This design was run with a modified .lib file in place of the original IHP SG13G2 PDK's. Gate delays, capacitances and power were changed (see the excerpt below), so these are not the results of the original IHP SG13G2. The PDK's .lef, .gds and wire RC files are unchanged.

<file path="src/rtl/eth_rx_demux.sv">
// Ethernet receive demultiplexer: parses the 14-byte header, filters on destination MAC,
// and steers the payload to one of NUM_CH AXI-Stream channels chosen by EtherType.
module eth_rx_demux #(
  parameter int                   NUM_CH      = 2,
  parameter logic [NUM_CH*16-1:0] ETYPE_LIST  = {16'h0800, 16'h0806},
  parameter int                   TIMEOUT_CYC = 4095,
  parameter int                   CNT_W       = 16
) (
  input  logic                  clk,
  input  logic                  reset,
  input  logic [47:0]           mac_addr,
  input  logic                  promisc_in,
  input  logic [7:0]            s_axis_tdata,
  input  logic                  s_axis_tvalid,
  input  logic                  s_axis_tlast,
  output logic                  s_axis_tready,
  output logic [8*NUM_CH-1:0]   m_axis_tdata,
  output logic [NUM_CH-1:0]     m_axis_tvalid,
  output logic [NUM_CH-1:0]     m_axis_tlast,
  input  logic [NUM_CH-1:0]     m_axis_tready,
  output logic                  meta_valid_out,
  output logic [2:0]            meta_chan_out,
  output logic [47:0]           src_mac_out,
  output logic [15:0]           ethertype_out,
  output logic                  timeout_out,
  output logic [CNT_W-1:0]      frame_cnt_out,
  output logic [CNT_W-1:0]      drop_cnt_out
);

  localparam int TMR_W = $clog2(TIMEOUT_CYC + 1);

  typedef enum logic [1:0] {ST_HDR, ST_FWD, ST_DROP, ST_FLUSH} state_t;

  state_t            state, state_nxt;
  logic [3:0]        hdr_cnt;
  logic [103:0]      hdr_sr;
  logic              promisc_q;
  logic [TMR_W-1:0]  timer;
  logic [2:0]        sel;

  logic              hs;
  logic [111:0]      hdr_full;
  logic [47:0]       hdr_dst;
  logic [47:0]       hdr_src;
  logic [15:0]       hdr_etype;
  logic              dst_ok;
  logic              etype_hit;
  logic [2:0]        etype_idx;
  logic              sel_rdy;
  logic              timer_run;
  logic              timeout_hit;
  logic              accept;
  logic              drop;

  function automatic logic [CNT_W-1:0] sat_inc(input logic [CNT_W-1:0] v);
    return (&v) ? v : v + {{(CNT_W-1){1'b0}}, 1'b1};
  endfunction

  assign hs        = s_axis_tvalid & s_axis_tready;
  assign hdr_full  = {hdr_sr, s_axis_tdata};
  assign hdr_dst   = hdr_full[111:64];
  assign hdr_src   = hdr_full[63:16];
  assign hdr_etype = hdr_full[15:0];
  assign dst_ok    = (hdr_dst == mac_addr) || (&hdr_dst) || promisc_q;

  // Idle upstream only matters once a frame is in progress; downstream stalls never count.
  assign timer_run   = !s_axis_tvalid && ((hdr_cnt != 4'd0) || (state == ST_FWD) || (state == ST_DROP));
  assign timeout_hit = timer_run && (timer == TMR_W'(TIMEOUT_CYC - 1));

  always_comb begin
    etype_hit = 1'b0;
    etype_idx = 3'd0;
    sel_rdy   = 1'b0;
    for (int i = NUM_CH - 1; i >= 0; i--) begin
      if (hdr_etype == ETYPE_LIST[16*i +: 16]) begin
        etype_hit = 1'b1;
        etype_idx = 3'(i);
      end
    end
    for (int i = 0; i < NUM_CH; i++) begin
      if (sel == 3'(i)) sel_rdy = m_axis_tready[i];
    end
  end

  always_comb begin
    state_nxt     = state;
    accept        = 1'b0;
    drop          = 1'b0;
    s_axis_tready = 1'b1;
    m_axis_tdata  = '0;
    m_axis_tvalid = '0;
    m_axis_tlast  = '0;
    case (state)
      ST_HDR: begin
        if (timeout_hit) begin
          drop = 1'b1;
        end else if (hs) begin
          if (s_axis_tlast) begin
            drop = 1'b1;
          end else if (hdr_cnt == 4'd13) begin
            if (dst_ok && etype_hit) begin
              accept    = 1'b1;
              state_nxt = ST_FWD;
            end else begin
              drop      = 1'b1;
              state_nxt = ST_DROP;
            end
          end
        end
      end
      ST_FWD: begin
        s_axis_tready = sel_rdy;
        for (int i = 0; i < NUM_CH; i++) begin
          if (sel == 3'(i)) begin
            m_axis_tdata[8*i +: 8] = s_axis_tdata;
            m_axis_tvalid[i]       = s_axis_tvalid;
            m_axis_tlast[i]        = s_axis_tlast;
          end
        end
        if (timeout_hit) begin
          drop      = 1'b1;
          state_nxt = ST_FLUSH;
        end else if (hs && s_axis_tlast) begin
          state_nxt = ST_HDR;
        end
      end
      ST_DROP: begin
        if (timeout_hit) begin
          drop      = 1'b1;
          state_nxt = ST_HDR;
        end else if (hs && s_axis_tlast) begin
          state_nxt = ST_HDR;
        end
      end
      ST_FLUSH: begin
        // Terminate the downstream frame with an empty last beat; the rest of the
        // upstream frame is then discarded in DROP.
        s_axis_tready = 1'b0;
        for (int i = 0; i < NUM_CH; i++) begin
          if (sel == 3'(i)) begin
            m_axis_tvalid[i] = 1'b1;
            m_axis_tlast[i]  = 1'b1;
          end
        end
        if (sel_rdy) state_nxt = ST_DROP;
      end
      default: state_nxt = ST_HDR;
    endcase
  end

  always_ff @(posedge clk or posedge reset) begin
    if (reset) begin
      state          <= ST_HDR;
      hdr_cnt        <= 4'd0;
      promisc_q      <= 1'b0;
      timer          <= '0;
      sel            <= 3'd0;
      meta_valid_out <= 1'b0;
      meta_chan_out  <= 3'd0;
      src_mac_out    <= 48'd0;
      ethertype_out  <= 16'd0;
      timeout_out    <= 1'b0;
      frame_cnt_out  <= '0;
      drop_cnt_out   <= '0;
    end else begin
      state          <= state_nxt;
      meta_valid_out <= accept;
      timeout_out    <= timeout_hit;
      if (state != ST_HDR || timeout_hit) begin
        hdr_cnt <= 4'd0;
      end else if (hs) begin
        hdr_cnt <= (s_axis_tlast || hdr_cnt == 4'd13) ? 4'd0 : hdr_cnt + 4'd1;
      end
      if (hs && state == ST_HDR && hdr_cnt == 4'd0) promisc_q <= promisc_in;
      if (hs || timeout_hit || state == ST_FLUSH || (state == ST_HDR && hdr_cnt == 4'd0)) begin
        timer <= '0;
      end else if (timer_run) begin
        timer <= timer + TMR_W'(1);
      end
      if (accept) begin
        sel           <= etype_idx;
        meta_chan_out <= etype_idx;
        src_mac_out   <= hdr_src;
        ethertype_out <= hdr_etype;
        frame_cnt_out <= sat_inc(frame_cnt_out);
      end
      if (drop) drop_cnt_out <= sat_inc(drop_cnt_out);
    end
  end

  // Header shift register is pure data; stale contents are overwritten byte by byte.
  always_ff @(posedge clk) begin
    if (hs && state == ST_HDR) hdr_sr <= hdr_full[103:0];
  end

endmodule

</file>
<file path="config.mk">
export PLATFORM = ihp-sg13g2
export DESIGN_NAME = eth_rx_demux
export DESIGN_NICKNAME = d
export VERILOG_FILES = /design/src/rtl/eth_rx_demux.sv
export SDC_FILE = /design/constraint.sdc
export NUM_CORES = 1
export LEC_CHECK = 0
export ABC_AREA = 1
export BUFFER_PORTS_ARGS = -buffer_cell sg13g2_buf_2
export CORE_ASPECT_RATIO = 1.25
export CORE_MARGIN = 18
export CORE_UTILIZATION = 57
export DETAILED_ROUTE_END_ITERATION = 7
export LIB_FILES = /design/modified/sg13g2_stdcell_typ_1p20V_25C.lib
export PLACE_DENSITY = 0.82
export SYNTH_ARGS = -nofsm -noshare
export SYNTH_HDL_FRONTEND = slang
export SYNTH_SLANG_ARGS = --single-unit
</file>
<file path="constraint.sdc">
create_clock -name clk -period 7 [get_ports clk]
set_input_delay 2.1 -clock clk [delete_from_list [all_inputs] [get_ports clk]]
set_output_delay 2.1 -clock clk [all_outputs]
set_load 0.02 [all_outputs]
</file>
<file path="ihp-sg13g2_excerpts/config.mk">
# From ihp-sg13g2/config.mk (excerpt)
# The design's config.mk overrides what is set with ?=.
export DONT_USE_CELLS += \
sg13g2_lgcp_1 \
sg13g2_sighold \
sg13g2_slgcp_1 \
sg13g2_dfrbp_2
export MIN_ROUTING_LAYER    ?= Metal2
export MAX_ROUTING_LAYER    ?= Metal5
</file>
<file path="ihp-sg13g2_excerpts/tech.lef">
# From ihp-sg13g2/lef/sg13g2_tech.lef (excerpt)
LAYER Metal1
  TYPE ROUTING ;
  DIRECTION HORIZONTAL ;
  PITCH 0.42 ;
  WIDTH 0.16 ;
END Metal1
LAYER Metal2
  TYPE ROUTING ;
  DIRECTION VERTICAL ;
  PITCH 0.48 ;
  WIDTH 0.20 ;
END Metal2
LAYER Metal3
  TYPE ROUTING ;
  DIRECTION HORIZONTAL ;
  PITCH 0.42 ;
  WIDTH 0.20 ;
END Metal3
LAYER Metal4
  TYPE ROUTING ;
  DIRECTION VERTICAL ;
  PITCH 0.48 ;
  WIDTH 0.20 ;
END Metal4
LAYER Metal5
  TYPE ROUTING ;
  DIRECTION HORIZONTAL ;
  PITCH 0.42 ;
  WIDTH 0.20 ;
END Metal5
# From ihp-sg13g2/lef/sg13g2_stdcell.lef (excerpt)
SITE CoreSite
  CLASS CORE ;
  SIZE 0.48 BY 3.78 ;
END CoreSite
</file>
<file path="ihp-sg13g2_excerpts/setRC.tcl">
# From ihp-sg13g2/setRC.tcl (excerpt)
# Resistance in kohm and capacitance in pF, per um of wire. Final timing uses extracted values instead.
set_layer_rc -layer Metal2 -resistance 2.53519E-03 -capacitance 1.69121E-04
set_layer_rc -layer Metal3 -resistance 1.54329E-03 -capacitance 1.82832E-04
set_layer_rc -layer Metal4 -resistance 6.31424E-04 -capacitance 1.66454E-04
set_layer_rc -layer Metal5 -resistance 6.84051E-04 -capacitance 8.57431E-05
set_wire_rc -signal -resistance 2.07259E-03 -capacitance 1.73072E-04
set_wire_rc -clock -resistance 2.48603E-03 -capacitance 1.44812E-04
</file>
<file path="ihp-sg13g2_excerpts/modified/cells.lib">
/* modified .lib: these are not the original PDK's values */
/* An excerpt, not the whole library; the values are the modified ones that the flow read. Cells:
   for some kinds of gate, the type with the most total area after synthesis of run 1. It also
   covers part of the worst setup path after layout of run 1. Some of that path's arcs have their
   delay table, with only the index points near the path's slews and loads. Further tables are
   examples, with their first few index points only. Everything else is left out. */
/* /design/modified/sg13g2_stdcell_typ_1p20V_25C.lib (modified) */
library (sg13g2_stdcell_typ_1p20V_25C) {
  delay_model : table_lookup;
  capacitive_load_unit (1,pf);
  leakage_power_unit : "1pW";
  time_unit : "1ns";
  voltage_unit : "1V";
  input_threshold_pct_fall : 50;
  input_threshold_pct_rise : 50;
  nom_voltage : 1.2;
  output_threshold_pct_fall : 50;
  output_threshold_pct_rise : 50;
  slew_lower_threshold_pct_fall : 20;
  slew_lower_threshold_pct_rise : 20;
  slew_upper_threshold_pct_fall : 80;
  slew_upper_threshold_pct_rise : 80;
  power_lut_template (POWER_7x7ds1) {
    variable_1 : input_transition_time;
    variable_2 : total_output_net_capacitance;
  }
  lu_table_template (TIMING_DELAY_7x7ds1) {
    variable_1 : input_net_transition;
    variable_2 : total_output_net_capacitance;
  }
  power_lut_template (passive_POWER_7x1ds1) {
    variable_1 : input_transition_time;
  }
  cell (sg13g2_a21oi_1) {
    area : 9.072;
    cell_leakage_power : 252.994;
    pin (Y) {
      direction : "output";
      function : "!((A1*A2)+B1)";
      max_capacitance : 0.3;
      timing () {
        related_pin : "A1";
        timing_sense : negative_unate;
        timing_type : combinational;
        cell_rise (TIMING_DELAY_7x7ds1) {
          index_1 ("0.0966, 0.174, 0.3294");
          index_2 ("0.001, 0.0234");
          values ( \
            "0.0777331, 0.225943", \
            "0.0928082, 0.255144", \
            "0.111538, 0.30664" \
          );
        }
        cell_fall (TIMING_DELAY_7x7ds1) {
          index_1 ("0.0186, 0.0966");
          index_2 ("0.001, 0.0234");
          values ( \
            "0.0422513, 0.143676", \
            "0.0734369, 0.188627" \
          );
        }
      }
      internal_power () {
        related_pin : "B1";
        rise_power (POWER_7x7ds1) {
          index_1 ("0.0186, 0.0966, 0.174");
          index_2 ("0.001, 0.0234, 0.039");
          values ( \
            "0.00257959, 0.00309428, 0.0030468", \
            "0.00251122, 0.00280801, 0.00286326", \
            "0.00268836, 0.00271996, 0.0027884" \
          );
        }
      }
    }
    pin (A1) {
      direction : "input";
      capacitance : 0.00322489;
    }
    pin (A2) {
      direction : "input";
      capacitance : 0.00326295;
    }
    pin (B1) {
      direction : "input";
      capacitance : 0.00307977;
    }
  }
  cell (sg13g2_and2_1) {
    area : 9.072;
    cell_leakage_power : 272.468;
    pin (X) {
      direction : "output";
      function : "(A*B)";
      max_capacitance : 0.3;
      timing () {
        related_pin : "A";
        timing_sense : positive_unate;
        timing_type : combinational;
        cell_rise (TIMING_DELAY_7x7ds1) {
          index_1 ("0.0186, 0.0966");
          index_2 ("0.001, 0.0234");
          values ( \
            "0.0961314, 0.195869", \
            "0.142806, 0.243955" \
          );
        }
      }
    }
    pin (A) {
      direction : "input";
      capacitance : 0.00261884;
    }
    pin (B) {
      direction : "input";
      capacitance : 0.0026122;
    }
  }
  cell (sg13g2_buf_1) {
    area : 7.2576;
    cell_leakage_power : 191.952;
    pin (X) {
      direction : "output";
      function : "A";
      max_capacitance : 0.3;
    }
    pin (A) {
      direction : "input";
      capacitance : 0.00205968;
    }
  }
  cell (sg13g2_buf_2) {
    area : 9.072;
    pin (X) {
      direction : "output";
      function : "A";
      max_capacitance : 0.6;
      timing () {
        related_pin : "A";
        timing_sense : positive_unate;
        timing_type : combinational;
        cell_fall (TIMING_DELAY_7x7ds1) {
          index_1 ("0.0186, 0.0966");
          index_2 ("0.001, 0.0468");
          values ( \
            "0.115991, 0.232879", \
            "0.184925, 0.304283" \
          );
        }
      }
    }
    pin (A) {
      direction : "input";
      capacitance : 0.00238353;
    }
  }
  cell (sg13g2_dfrbpq_1) {
    area : 48.9888;
    cell_leakage_power : 1026.14;
    pin (Q) {
      direction : "output";
      function : "IQ";
      max_capacitance : 0.3;
      timing () {
        related_pin : "CLK";
        timing_sense : non_unate;
        timing_type : rising_edge;
        cell_rise (TIMING_DELAY_7x7ds1) {
          index_1 ("0.0186, 0.0966");
          index_2 ("0.001, 0.0234, 0.039");
          values ( \
            "0.231342, 0.327903, 0.392011", \
            "0.286947, 0.384359, 0.448638" \
          );
        }
      }
    }
    pin (CLK) {
      direction : "input";
      capacitance : 0.00252041;
      internal_power () {
        rise_power (passive_POWER_7x1ds1) {
          index_1 ("0.0186, 0.0966");
          values ( \
            "0.0185586, 0.0179096" \
          );
        }
      }
    }
    pin (D) {
      direction : "input";
      capacitance : 0.00129185;
    }
    pin (RESET_B) {
      direction : "input";
      capacitance : 0.00462886;
    }
    ff (IQ,IQN) {
      clear : "RESET_B'";
      clocked_on : "CLK";
      next_state : "D";
    }
  }
  cell (sg13g2_inv_1) {
    area : 5.4432;
    cell_leakage_power : 134.197;
    pin (Y) {
      direction : "output";
      function : "!(A)";
      max_capacitance : 0.3;
      timing () {
        related_pin : "A";
        timing_sense : negative_unate;
        timing_type : combinational;
        cell_rise (TIMING_DELAY_7x7ds1) {
          index_1 ("0.0186, 0.0966");
          index_2 ("0.001, 0.0234");
          values ( \
            "0.0374278, 0.154512", \
            "0.0724968, 0.23183" \
          );
        }
        cell_fall (TIMING_DELAY_7x7ds1) {
          index_1 ("0.174, 0.3294, 0.6408");
          index_2 ("0.001, 0.0234");
          values ( \
            "0.0917404, 0.276449", \
            "0.116422, 0.369169", \
            "0.150271, 0.506127" \
          );
        }
      }
    }
    pin (A) {
      direction : "input";
      capacitance : 0.00335492;
    }
  }
  cell (sg13g2_mux2_1) {
    area : 18.144;
    cell_leakage_power : 320.241;
    pin (X) {
      direction : "output";
      function : "(!S*A0)+(S*A1)";
      max_capacitance : 0.3;
      timing () {
        related_pin : "A0";
        timing_sense : positive_unate;
        timing_type : combinational;
        cell_rise (TIMING_DELAY_7x7ds1) {
          index_1 ("0.0186, 0.0966");
          index_2 ("0.001, 0.0234, 0.039");
          values ( \
            "0.104202, 0.197346, 0.255893", \
            "0.151042, 0.244625, 0.3033" \
          );
        }
      }
    }
    pin (A0) {
      direction : "input";
      capacitance : 0.00297519;
    }
    pin (A1) {
      direction : "input";
      capacitance : 0.00308653;
    }
    pin (S) {
      direction : "input";
      capacitance : 0.00540383;
    }
  }
  cell (sg13g2_nand2_1) {
    area : 7.2576;
    cell_leakage_power : 103.994;
    pin (Y) {
      direction : "output";
      function : "!(A*B)";
      max_capacitance : 0.3;
      timing () {
        related_pin : "A";
        timing_sense : negative_unate;
        timing_type : combinational;
        cell_rise (TIMING_DELAY_7x7ds1) {
          index_1 ("0.0186, 0.0966");
          index_2 ("0.001, 0.0234, 0.039");
          values ( \
            "0.0393021, 0.150268, 0.225066", \
            "0.0756107, 0.224057, 0.301523" \
          );
        }
      }
    }
    pin (A) {
      direction : "input";
      capacitance : 0.00386715;
    }
    pin (B) {
      direction : "input";
      capacitance : 0.00399068;
    }
  }
  cell (sg13g2_nor2_1) {
    area : 7.2576;
    cell_leakage_power : 103.654;
    pin (Y) {
      direction : "output";
      function : "!(A+B)";
      max_capacitance : 0.3;
      timing () {
        related_pin : "A";
        timing_sense : negative_unate;
        timing_type : combinational;
        cell_rise (TIMING_DELAY_7x7ds1) {
          index_1 ("0.0186, 0.0966, 0.174");
          index_2 ("0.001, 0.0234");
          values ( \
            "0.0440453, 0.181563", \
            "0.0688911, 0.214242", \
            "0.0823914, 0.242756" \
          );
        }
      }
      internal_power () {
        related_pin : "B";
        rise_power (POWER_7x7ds1) {
          index_1 ("0.0186, 0.0966");
          index_2 ("0.001, 0.0234");
          values ( \
            "0.00268379, 0.00318576", \
            "0.00258356, 0.00288144" \
          );
        }
      }
    }
    pin (A) {
      direction : "input";
      capacitance : 0.00282783;
    }
    pin (B) {
      direction : "input";
      capacitance : 0.00271473;
    }
  }
  cell (sg13g2_o21ai_1) {
    area : 9.072;
    cell_leakage_power : 286.206;
    pin (Y) {
      direction : "output";
      function : "!((A1+A2)*B1)";
      max_capacitance : 0.3;
      timing () {
        related_pin : "A1";
        timing_sense : negative_unate;
        timing_type : combinational;
        cell_rise (TIMING_DELAY_7x7ds1) {
          index_1 ("0.0186, 0.0966");
          index_2 ("0.001, 0.0234");
          values ( \
            "0.0848887, 0.284006", \
            "0.121092, 0.325161" \
          );
        }
      }
    }
    pin (A1) {
      direction : "input";
      capacitance : 0.00350641;
    }
    pin (A2) {
      direction : "input";
      capacitance : 0.00347422;
    }
    pin (B1) {
      direction : "input";
      capacitance : 0.00333802;
    }
  }
  cell (sg13g2_or3_1) {
    area : 12.7008;
    cell_leakage_power : 147.527;
    pin (X) {
      direction : "output";
      function : "(A+B+C)";
      max_capacitance : 0.3;
      timing () {
        related_pin : "A";
        timing_sense : positive_unate;
        timing_type : combinational;
        cell_rise (TIMING_DELAY_7x7ds1) {
          index_1 ("0.0186, 0.0966, 0.174");
          index_2 ("0.001, 0.0234, 0.039");
          values ( \
            "0.120075, 0.245886, 0.327187", \
            "0.196122, 0.322667, 0.403893", \
            "0.247825, 0.376401, 0.457556" \
          );
        }
      }
    }
    pin (A) {
      direction : "input";
      capacitance : 0.00280177;
    }
    pin (B) {
      direction : "input";
      capacitance : 0.00272984;
    }
    pin (C) {
      direction : "input";
      capacitance : 0.00259533;
    }
  }
  cell (sg13g2_tiehi) {
    area : 7.2576;
    cell_leakage_power : 109.164;
    pin (L_HI) {
      direction : "output";
      function : "1";
    }
  }
  cell (sg13g2_xnor2_1) {
    area : 14.5152;
    cell_leakage_power : 483.022;
    pin (Y) {
      direction : "output";
      function : "!(A^B)";
      max_capacitance : 0.3;
      timing () {
        related_pin : "A";
        timing_sense : non_unate;
        timing_type : combinational;
        cell_rise (TIMING_DELAY_7x7ds1) {
          index_1 ("0.0186, 0.0966, 0.174");
          index_2 ("0.001, 0.0234, 0.039");
          values ( \
            "0.104441, 0.357917, 0.530586", \
            "0.157321, 0.419679, 0.593048", \
            "0.190171, 0.473025, 0.647891" \
          );
        }
      }
    }
    pin (A) {
      direction : "input";
      capacitance : 0.00787051;
    }
    pin (B) {
      direction : "input";
      capacitance : 0.00712363;
    }
  }
}
</file>
Results with the modified .lib:
# ---- Use of the excerpt's cells after synthesis of run 1
# cell_type n total_area_um2
set synth_cell_usage {}
lappend synth_cell_usage {dfrbpq_1 222 10875.5}
lappend synth_cell_usage {nor2_1 331 2402.3}
lappend synth_cell_usage {a21oi_1 178 1614.8}
lappend synth_cell_usage {inv_1 215 1170.3}
lappend synth_cell_usage {nand2_1 63 457.2}
lappend synth_cell_usage {buf_1 32 232.2}
lappend synth_cell_usage {o21ai_1 20 181.4}
lappend synth_cell_usage {buf_2 12 108.9}
lappend synth_cell_usage {mux2_1 6 108.9}
lappend synth_cell_usage {xnor2_1 2 29.0}
lappend synth_cell_usage {and2_1 3 27.2}
lappend synth_cell_usage {or3_1 1 12.7}
lappend synth_cell_usage {tiehi 1 7.3}
lappend synth_cell_usage {{types not in the excerpt (15)} 217 2228.0}
lappend synth_cell_usage {{all cells} 1303 19455.7}

# ---- Worst setup path after layout of run 1, arc by arc
# Loads are pin plus wire capacitance. Wire resistance can move a delay away from a plain table lookup.
dict set report layout_path_start {
  path_type {input -> output}
  input_arrival_ns 2.1000
}
# cell_type pins edge_in_out input_wire_delay_ns input_slew_ns fanout output_load_pF cell_delay_ns t_out_ns
set layout_path_arcs {}
lappend layout_path_arcs {buf_2 A->X fall->fall 0.0000 0.0001 1 0.0039 0.1069 2.2069}
lappend layout_path_arcs {inv_1 A->Y fall->rise 0.0000 0.0362 1 0.0047 0.0665 2.2734}
lappend layout_path_arcs {a21oi_1 A1->Y rise->fall 0.0000 0.0542 2 0.0165 0.1309 2.4044}
lappend layout_path_arcs {a21oi_1 A1->Y fall->rise 0.0003 0.1400 2 0.0168 0.1958 2.6005}
lappend layout_path_arcs {inv_1 A->Y rise->fall 0.0004 0.1871 1 0.0030 0.1107 2.7115}
lappend layout_path_arcs {buf_2 A->X fall->fall 0.0000 0.0786 1 0.0219 0.2231 2.9346}
dict set report layout_path_end {
  arrival_time_ns 2.9348
  t_required_ns 4.9000
  path_slack_ns 1.9652
}

Results with the modified .lib:
==> results_dict.tcl, run 1 <==
set metrics [dict create \
    outcome "finished clean" \
    hp-class "reg -> reg" \
    cts_max_level 2 \
    grt_pass1_vias 9153 \
    cp-start-kind "primary input" \
    p_leak_nw 1451 \
    worstPathArrival_ns 2.93 \
    clock_skew_ns 0.008541 \
    tightest_slew_ns 0.4973 \
    die_w_um 201.2 \
    drc 0 \
    fp.dieArea_mm2 0.04881 \
    area_growth_pct 20.07 \
    path_class "in -> out" \
    cts.sinks 222 \
    wl_metal3_um 15950 \
    place.detailed.hpwl_um 29870 \
    period_needed_ns 5.035 \
    setup_tns_ns 0 \
    grt_pass1_wl_um 58650 \
    hold_viol_final 0 \
    gp_routability_congestion 0.5827 \
    syn_area_per_cell_um2 14.93 \
    ys_seq_area_share_pct 55.90 \
    vias_per_cell 5.469 \
    firstDrtPassIters 5 \
    wire_per_inst_um 22.63 \
    slew_viol_final 0 \
    cts_buffer_depth 3 \
    max_freq_mhz 198.6 \
    cp.required_ns 4.90 \
    layout-drive-gt1-share_pct 14.23 \
    path_max_fanout 2 \
    start_util_pct 57.89 \
    cts_resized 0 \
    vias 9035 \
    die_h_um 242.6 \
    antenna_found_initial 0 \
    drv_fanout 0 \
    ant_nets 0 \
    fp-row-count 54 \
    cts_hold_buf 0 \
    core_area_mm2 0.03361 \
    diodes 0 \
    cts_tree "built" \
    nets 1716 \
    clock_latency_ns 0.63 \
    synth_seq_cells 222 \
    setup_viol 0 \
    relSlewSlack_pct 80.17 \
    numCtsBuffers 33 \
    synth_cell_types 28 \
    peakVddDrop_uv 2805 \
    numPortBuffers 182 \
    cts_setup_buffers 0 \
    taps 0 \
    syn_inst 1303 \
    dr_wl_metal4_um 1086 \
    clk_pin_slew_ns 0.05 \
    max_cap_violations 0 \
    min_period_over_period_pct 71.93 \
    ctsRootBufferMaster "buf_8" \
    drt_iter0_markers 584 \
    wl_metal2_um 20360 \
    grt_overflow_total 0 \
    syn_area_mm2 0.01946 \
    wl_um 37390 \
    end_kind "primary output" \
    ios 185 \
    cellPowerDensity_mw_per_mm2 228.1 \
    grt_max_degree 9 \
    fin_area_mm2 0.02336 \
    rsz0062_at_grt "no" \
    yosysWarnings 1 \
    dpl_cell_area_mm2 0.02197 \
    grt_usage_pct 10.02 \
]
metal layers:
metal,GRT usage [%],vias to the layer above,share of wire (%)
Metal1,-,4868,-
Metal5,0,-,0
Metal2,25.72,3970,54
Metal4,0.05337,0,2.9
Metal3,15.31,197,43
worst paths after layout:
path / start / to / slack (ns) / cells past startpoint
setup / recovery: m_axis_tready[1] / s_axis_tready / 1.97 / 6
hold / removal: ethertype_out[4] / ethertype_out[4] / 0.39 / 1
setup reg to reg: state[1] / hdr_sr[77] / 3.32 / 11
hold reg to reg: ethertype_out[4] / ethertype_out[4] / 0.39 / 1
max in group asynchronous: reset / drop_cnt_out[1] / 3.25 / 5
min in group asynchronous: reset / frame_cnt_out[6] / 2.21 / 2
stage by stage:
stage                     power (mW)  utilization (%)  setup WS (ns)  hold WS (ns)  instances
after CTS                      5.341            69.51          1.962        0.3930       1652
final                          5.328            69.51          1.965        0.3902       1652
after global placement         4.211            65.36          1.571        0.3678       1618
after floorplan                4.029                -          1.003        0.3706       1407
after detailed placement       4.238            65.36          1.528        0.3702       1618
after global routing           5.488            69.51          1.817        0.4077       1652
kinds of logic after synthesis:
logic type	Yosys count	synth area share, %
AO/OA/AOI/OAI	200	9.344
multiplexers	6	0.5595
AND/OR/NAND/NOR	601	25.27
flip-flops	222	55.90
buffers and inverters	268	8.552
XOR/XNOR	4	0.2984
other	2	0.07461
final cells by class:
type | instances | area [µm²]
Fill cell | 1571 | 10250
Clock buffer | 33 | 1388
Timing Repair Buffer | 262 | 2234
Clock inverter | 1 | 7.258
Inverter | 217 | 1185
Tie cell | 106 | 769.3
Sequential cell | 222 | 10880
Multi-Input combinational cell | 811 | 6902
worst max-delay path, cell delays in order:
cell	delay [ns]
buf_2	0.11
inv_1	0.07
a21oi_1	0.13
a21oi_1	0.20
inv_1	0.11
buf_2	0.22
power breakdown:
group | switching, mW | internal (mW)
clock network | 0.323 | 0.810
registers | 0.171 | 3.41
logic | 0.357 | 0.259
cell usage after synthesis (all sizes together):
library cell	count	area [µm²]
or3	1	12.70
nor3	64	602.4
a21oi	178	1615
nand2	67	500.8
tiehi	1	7.258
buf	51	479.0
dfrbpq	222	10880
nor2b	88	798.3
xor2	2	29.03
o21ai	20	181.4
nor4	30	402.8
nand4	7	76.20
mux2	6	108.9
xnor2	2	29.03
and2	3	27.22
nand3	8	72.58
tielo	1	7.258
inv	217	1185
nor2	333	2424
a22oi	2	21.70
registers in the layout, indices dropped and copies added, names as in the netlist:
signal,cells
drop_cnt_out,16
ethertype_out,16
frame_cnt_out,16
hdr_cnt,4
hdr_sr,104
meta_valid_out,1
promisc_q,1
sel,1
src_mac_out,48
state,2
timeout_out,1
timer,12
cell usage in the layout, fill, tap and decap left out, types with 3 or more instances in the layout:
master | Yosys | final
buf_16 | 0 | 28
inv_1 | 215 | 215
nand4_1 | 7 | 7
buf_2 | 12 | 183
nand2_1 | 63 | 63
buf_1 | 32 | 79
nor3_1 | 61 | 61
nor4_1 | 23 | 23
nor2b_1 | 88 | 88
inv_2 | 2 | 3
nand2_2 | 4 | 4
tiehi | 1 | 104
buf_8 | 4 | 5
nor3_2 | 3 | 3
mux2_1 | 6 | 6
a21oi_1 | 178 | 178
o21ai_1 | 20 | 20
nor4_2 | 7 | 7
and2_1 | 3 | 3
nand3_1 | 8 | 8
dfrbpq_1 | 222 | 222
nor2_1 | 331 | 331
No activity file was read; power rests on OpenSTA's default activity.
==> run 2: changes to the inputs <==
--- a/config.mk
+++ b/config.mk
@@ -9,10 +9,10 @@
 export BUFFER_PORTS_ARGS = -buffer_cell sg13g2_buf_2
 export CORE_ASPECT_RATIO = 1.25
 export CORE_MARGIN = 18
-export CORE_UTILIZATION = 57
+export CORE_UTILIZATION = 51
 export DETAILED_ROUTE_END_ITERATION = 7
 export LIB_FILES = /design/modified/sg13g2_stdcell_typ_1p20V_25C.lib
-export PLACE_DENSITY = 0.82
+export PLACE_DENSITY = 0.78
 export SYNTH_ARGS = -nofsm -noshare
 export SYNTH_HDL_FRONTEND = slang
 export SYNTH_SLANG_ARGS = --single-unit
==> constraint.sdc (replaced) <==
create_clock -name clk -period 4.25 [get_ports clk]
set_input_delay 1.275 -clock clk [delete_from_list [all_inputs] [get_ports clk]]
set_output_delay 1.275 -clock clk [all_outputs]
set_load 0.02 [all_outputs]
Results with the modified .lib:
==> run 2 against run 1 <==
Routed wire length grew 0.81%. Sequential power grew 65%. Die area grew 9.8%. Non-clock buffer count grew 10. Largest power group unchanged. Sequential share of layout area shrank 0.18 points. Count of clock-buffer cells in the layout is the same. Clock skew grew 0.0082 ns. Cell area grew 0.38%.
==> results_dict.tcl, run 2 (same netlist as run 1, synthesis figures left out) <==
set metrics [dict create \
    rsz0062_at_grt "no" \
    max_freq_mhz 292.4 \
    switching_power_mw 1.406 \
    hold_viol_final 0 \
    vias_per_cell 5.439 \
    power_frac_seq_pct 67.0 \
    drv_fanout 0 \
    setup_viol 0 \
    whs_ns 0.3886 \
    grt_max_degree 9 \
    min_from "ethertype_out[15]" \
    rr_worst_depth 13 \
    cts_buffer_depth 3 \
    largest_registers "hdr_sr: 104 flops, src_mac_out: 48 flops" \
    grt_usage_pct 9.335 \
    p_int_mw 7.375 \
    path_max_fanout 8 \
    path_class "reg -> out" \
    hp-class "reg -> reg" \
    outcome "finished clean" \
    max_cap_violations 0 \
    setup_tns_ns 0 \
    cp-start-kind "flip-flop" \
    diodes 0 \
    grt_overflow_total 0 \
    final_cell_count_no_fill 1662 \
    die_h_um 254.4 \
    end_kind "primary output" \
    die_w_um 210.7 \
    cellPowerDensity_mw_per_mm2 374.5 \
    whs_path_depth 1 \
    taps 0 \
    slew_viol_final 0 \
    ctsRootBufferMaster "buf_8" \
    cts_resized 0 \
    core_area_mm2 0.03754 \
    vias 9040 \
    cts_max_level 2 \
    gp_routability_congestion 0.5823 \
    ant_nets 0 \
    largest_reg_flops 104 \
    r2r_end "src_mac_out[40]" \
    worstPathArrival_ns 2.14 \
    wl_um 37690 \
    cts.sinks 222 \
    p_leak_nw 1887 \
    firstDrtPassIters 5 \
    fp.dieArea_mm2 0.05359 \
    fin_area_mm2 0.02345 \
    drc 0 \
    p_comb_share_pct 11.7 \
    regMostFlops "hdr_sr" \
    pwr-share-clk_pct 21.3 \
    cp.required_ns 2.97 \
    start_util_pct 51.82 \
    cts_setup_buffers 0 \
    min_period_over_period_pct 80.47 \
    numPlacedInstances 1628 \
    most-common-layout-cells "331 x nor2_1, 222 x dfrbpq_1, 214 x inv_1" \
    nets 1726 \
    peakVddDrop_uv 5019 \
    ios 185 \
    clock_latency_ns 0.64 \
    dpl_cell_area_mm2 0.02205 \
    grt_pass1_vias 9164 \
    numPortBuffers 182 \
    tightest_slew_ns 0.5554 \
    cts_tree "built" \
    layout_setup_ws_ns 0.8301 \
    worstReg2RegStart "hdr_sr[88]" \
    p_sw_share_pct 16.01 \
    layout_commonest_cell "nor2_1" \
    r2r_slack_ns 1.15 \
    antenna_found_initial 0 \
    finalPower_mw 8.783 \
    drt_iter0_markers 505 \
    fp-row-count 57 \
    utilization_pct 62.46 \
    layout-drive-gt1-share_pct 14.68 \
    wire_per_inst_um 22.68 \
    place.detailed.hpwl_um 30570 \
    min_to "ethertype_out[15]" \
    clock_skew_ns 0.01671 \
    numCtsBuffers 33 \
    period_needed_ns 3.420 \
    dp_slack_ns 0.1680 \
    cts_hold_buf 0 \
    relSlewSlack_pct 77.85 \
    area_growth_pct 20.53 \
    clk_pin_slew_ns 0.06 \
    grt_pass1_wl_um 59670 \
]
==> run 2: cell count changes in the layout (fill, tap and decap cells not counted) <==
| cell | before | now |
|---|---|---|
| buf_1 | 79 | 81 |
| buf_2 | 183 | 191 |
| inv_1 | 215 | 214 |
| inv_2 | 3 | 4 |
==> run 2: critical path, stage by stage, from the launching register on <==
cell and delay [ns]:
dfrbpq_1 0.32, inv_2 0.19, nand3_1 0.56, nor2_1 0.16, buf_2 0.28
==> run 2: per-layer routing <==
| layer | wire length (µm) | GRT usage [%] | vias to the layer above |
|---|---|---|---|
| Metal1 | - | - | 4882 |
| Metal2 | 20450 | 24.11 | 3956 |
| Metal3 | 16020 | 14.10 | 200 |
| Metal4 | 1227 | 0.3056 | 2 |
| Metal5 | 0 | 0 | - |
==> run 2: area by class of cell <==
cell class              instances  area (µm²)
inverters                     217        1187
multi-input cells             811        6902
flip-flops and latches        222       10880
fillers                      1942       14090
repair buffers                272        2321
clock inverters                 1       7.258
tie cells                     106       769.3
clock buffers                  33        1388
==> run 2: power by group through the flow <==
stage	registers [mW]	clock network, mW	logic [mW]
CTS	5.89	1.89	1.03
finish	5.89	1.87	1.03
floorplan	5.90	0	0.725
detailed placement	5.97	0	1.02
global route	5.93	1.97	1.16
global placement	5.96	0	0.983
==> run 2: how the worst max path moves through the flow <==
stage                  from           endpoint  slack (ns)  depth (start not counted)
3_3_place_gp    mac_addr[4]  frame_cnt_out[15]        0.25                         17
2_1_floorplan         reset    drop_cnt_out[0]        0.83                          1
4_1_cts            state[1]   m_axis_tdata[13]        0.79                          4
6_report           state[1]   m_axis_tdata[13]        0.83                          4
5_1_grt        mac_addr[46]    src_mac_out[20]        0.53                         15
3_5_place_dp    mac_addr[4]    src_mac_out[40]        0.17                         17
==> run 3: changes to the inputs <==
--- a/config.mk
+++ b/config.mk
@@ -9,10 +9,10 @@
 export BUFFER_PORTS_ARGS = -buffer_cell sg13g2_buf_2
 export CORE_ASPECT_RATIO = 1.25
 export CORE_MARGIN = 18
-export CORE_UTILIZATION = 51
+export CORE_UTILIZATION = 57
 export DETAILED_ROUTE_END_ITERATION = 7
 export LIB_FILES = /design/modified/sg13g2_stdcell_typ_1p20V_25C.lib
-export PLACE_DENSITY = 0.78
+export PLACE_DENSITY = 0.82
 export SYNTH_ARGS = -nofsm -noshare
 export SYNTH_HDL_FRONTEND = slang
 export SYNTH_SLANG_ARGS = --single-unit
==> constraint.sdc (replaced) <==
create_clock -name clk -period 3.53 [get_ports clk]
set_input_delay 1.059 -clock clk [delete_from_list [all_inputs] [get_ports clk]]
set_output_delay 1.059 -clock clk [all_outputs]
set_load 0.02 [all_outputs]
Results with the modified .lib:
==> run 3 against run 2 <==
Worst hold slack gained 0.0028 ns. First-iteration DRC count stayed put. Core utilization increased by 8.5 points. Critical endpoint is now m_axis_tdata[8]. Flip-flop and latch count is the same. Final cell count grew 1.3%.
==> results_dict.tcl, run 3 (same netlist as run 1, synthesis figures left out) <==
set metrics [dict create \
    grt_max_degree 9 \
    setup_viol 0 \
    cts_setup_buffers 0 \
    min_to "ethertype_out[13]" \
    ctsRootBufferMaster "buf_8" \
    ios 185 \
    grt_overflow_total 0 \
    most-common-layout-cells "331 x nor2_1, 222 x dfrbpq_1, 214 x inv_1" \
    diodes 0 \
    cts_resized 0 \
    area_growth_pct 22.61 \
    p_leak_nw 1394 \
    drv_fanout 0 \
    seq_area_mm2 0.01088 \
    wl_metal2_um 20510 \
    path_max_fanout 8 \
    outcome "finished clean" \
    min_from "ethertype_out[13]" \
    setup_tns_ns 0 \
    cts_buffer_depth 3 \
    min_period_over_period_pct 88.39 \
    power_frac_seq_pct 66.9 \
    worstPathArrival_ns 2.06 \
    cts_max_level 2 \
    fp-row-count 54 \
    cellPowerDensity_mw_per_mm2 443.9 \
    gp_routability_congestion 0.5839 \
    max_freq_mhz 320.5 \
    dr_wl_metal4_um 908 \
    vias_per_cell 5.386 \
    r2r_slack_ns 0.62 \
    taps 0 \
    p_int_mw 8.902 \
    numCtsBuffers 33 \
    grt_pass1_vias 9170 \
    path_buf_inv 2 \
    grt_usage_pct 10.05 \
    end_kind "primary output" \
    slowest_delay_ns 0.52 \
    largest_registers "hdr_sr: 104 flops, src_mac_out: 48 flops" \
    clk_pin_slew_ns 0.05 \
    hp-class "reg -> reg" \
    drc 0 \
    max_cap_violations 0 \
    worstReg2RegStart "hdr_sr[60]" \
    crit_family "simple AND/OR/NAND/NOR gates" \
    p_comb_share_pct 11.9 \
    vias 9070 \
    wl_metal3_um 15810 \
    firstDrtPassIters 5 \
    cts.sinks 222 \
    fillers 1609 \
    crit_slowest_cell "nand3_1" \
    grt_pass1_wl_um 58790 \
    layout-drive-gt1-share_pct 15.44 \
    p_sw_share_pct 15.93 \
    r2r_end "src_mac_out[25]" \
    peakVddDrop_uv 6303 \
    regMostFlops "hdr_sr" \
    multi_input_area_mm2 0.006902 \
    relSlewSlack_pct 80.74 \
    fp.dieArea_mm2 0.04881 \
    start_util_pct 57.89 \
    whs_ns 0.3914 \
    tightest_slew_ns 0.4830 \
    die_w_um 201.2 \
    finalPower_mw 10.59 \
    period_needed_ns 3.120 \
    rr_worst_depth 16 \
    cts_tree "built" \
    pwr-share-clk_pct 21.2 \
    whs_path_depth 1 \
    layout_commonest_cell "nor2_1" \
    die_h_um 242.6 \
    crit_chain "inv_2 > nand3_1 > nor2_1 > buf_2" \
    clock_latency_ns 0.63 \
    numPortBuffers 182 \
    slew_viol_final 0 \
    cp.required_ns 2.47 \
    drt_iter0_markers 505 \
    rsz0062_at_grt "no" \
    nets 1748 \
    clock_skew_ns 0.01687 \
    hold_viol_final 0 \
    switching_power_mw 1.687 \
    largest_reg_flops 104 \
    place.detailed.hpwl_um 30060 \
    wire_per_inst_um 22.10 \
    antenna_found_initial 0 \
    cp-start-kind "flip-flop" \
    wl_um 37220 \
    cts_hold_buf 0 \
    ant_nets 0 \
    core_area_mm2 0.03361 \
    path_class "reg -> out" \
]
[run 3: changes by cell type in the layout (fill, tap and decap cells not counted)]
cell   before  now
buf_2     191  192
buf_1      81   87
buf_8       5   20
[run 3: worst max-delay path by stage]
stage | from | to | slack [ns] | cells past startpoint
finish | state[1] | m_axis_tdata[8] | 0.41 | 4
global route | state[0] | m_axis_tdata[4] | 0.18 | 7
CTS | state[1] | m_axis_tdata[14] | 0.37 | 4
detailed placement | mac_addr[8] | drop_cnt_out[10] | -0.12 | 17
global placement | mac_addr[4] | drop_cnt_out[10] | -0.09 | 18
floorplan | reset | drop_cnt_out[0] | 0.33 | 1
[run 3: cell type report]
cell class	instances	area share, %
sequential	222	45.59
multi-input combinational	811	28.93
timing repair buffer	294	11.43
clock buffer	33	5.818
inverter	217	4.974
tie	106	3.225
clock inverter	1	0.03042
[run 3: metal layers]
metal   part of all wire [%]  global-route usage (%)  vias up
Metal1                     -                       -     4930
Metal2                    55                   25.88     3974
Metal3                    42                   15.25      166
Metal4                   2.4                 0.08006        0
Metal5                     0                       0        -
[run 3: power by group through the flow]
stage	Combinational, mW	Clock (mW)	Sequential, mW
5_1_grt	1.42	2.36	7.13
2_1_floorplan	0.873	0	7.10
3_3_place_gp	1.21	0	7.16
6_report	1.26	2.25	7.08
3_5_place_dp	1.25	0	7.17
4_1_cts	1.26	2.27	7.08
[run 3: through the flow]
stage	util [%]	cells	cell area, µm²	setup slack [ns]
floorplan	-	1407	20210	0.3279
global placement	66.83	1650	22460	-0.08536
detailed placement	66.83	1650	22460	-0.1174
CTS	70.99	1684	23860	0.3693
global route	70.99	1684	23860	0.1782
finish	70.99	1684	23860	0.4098
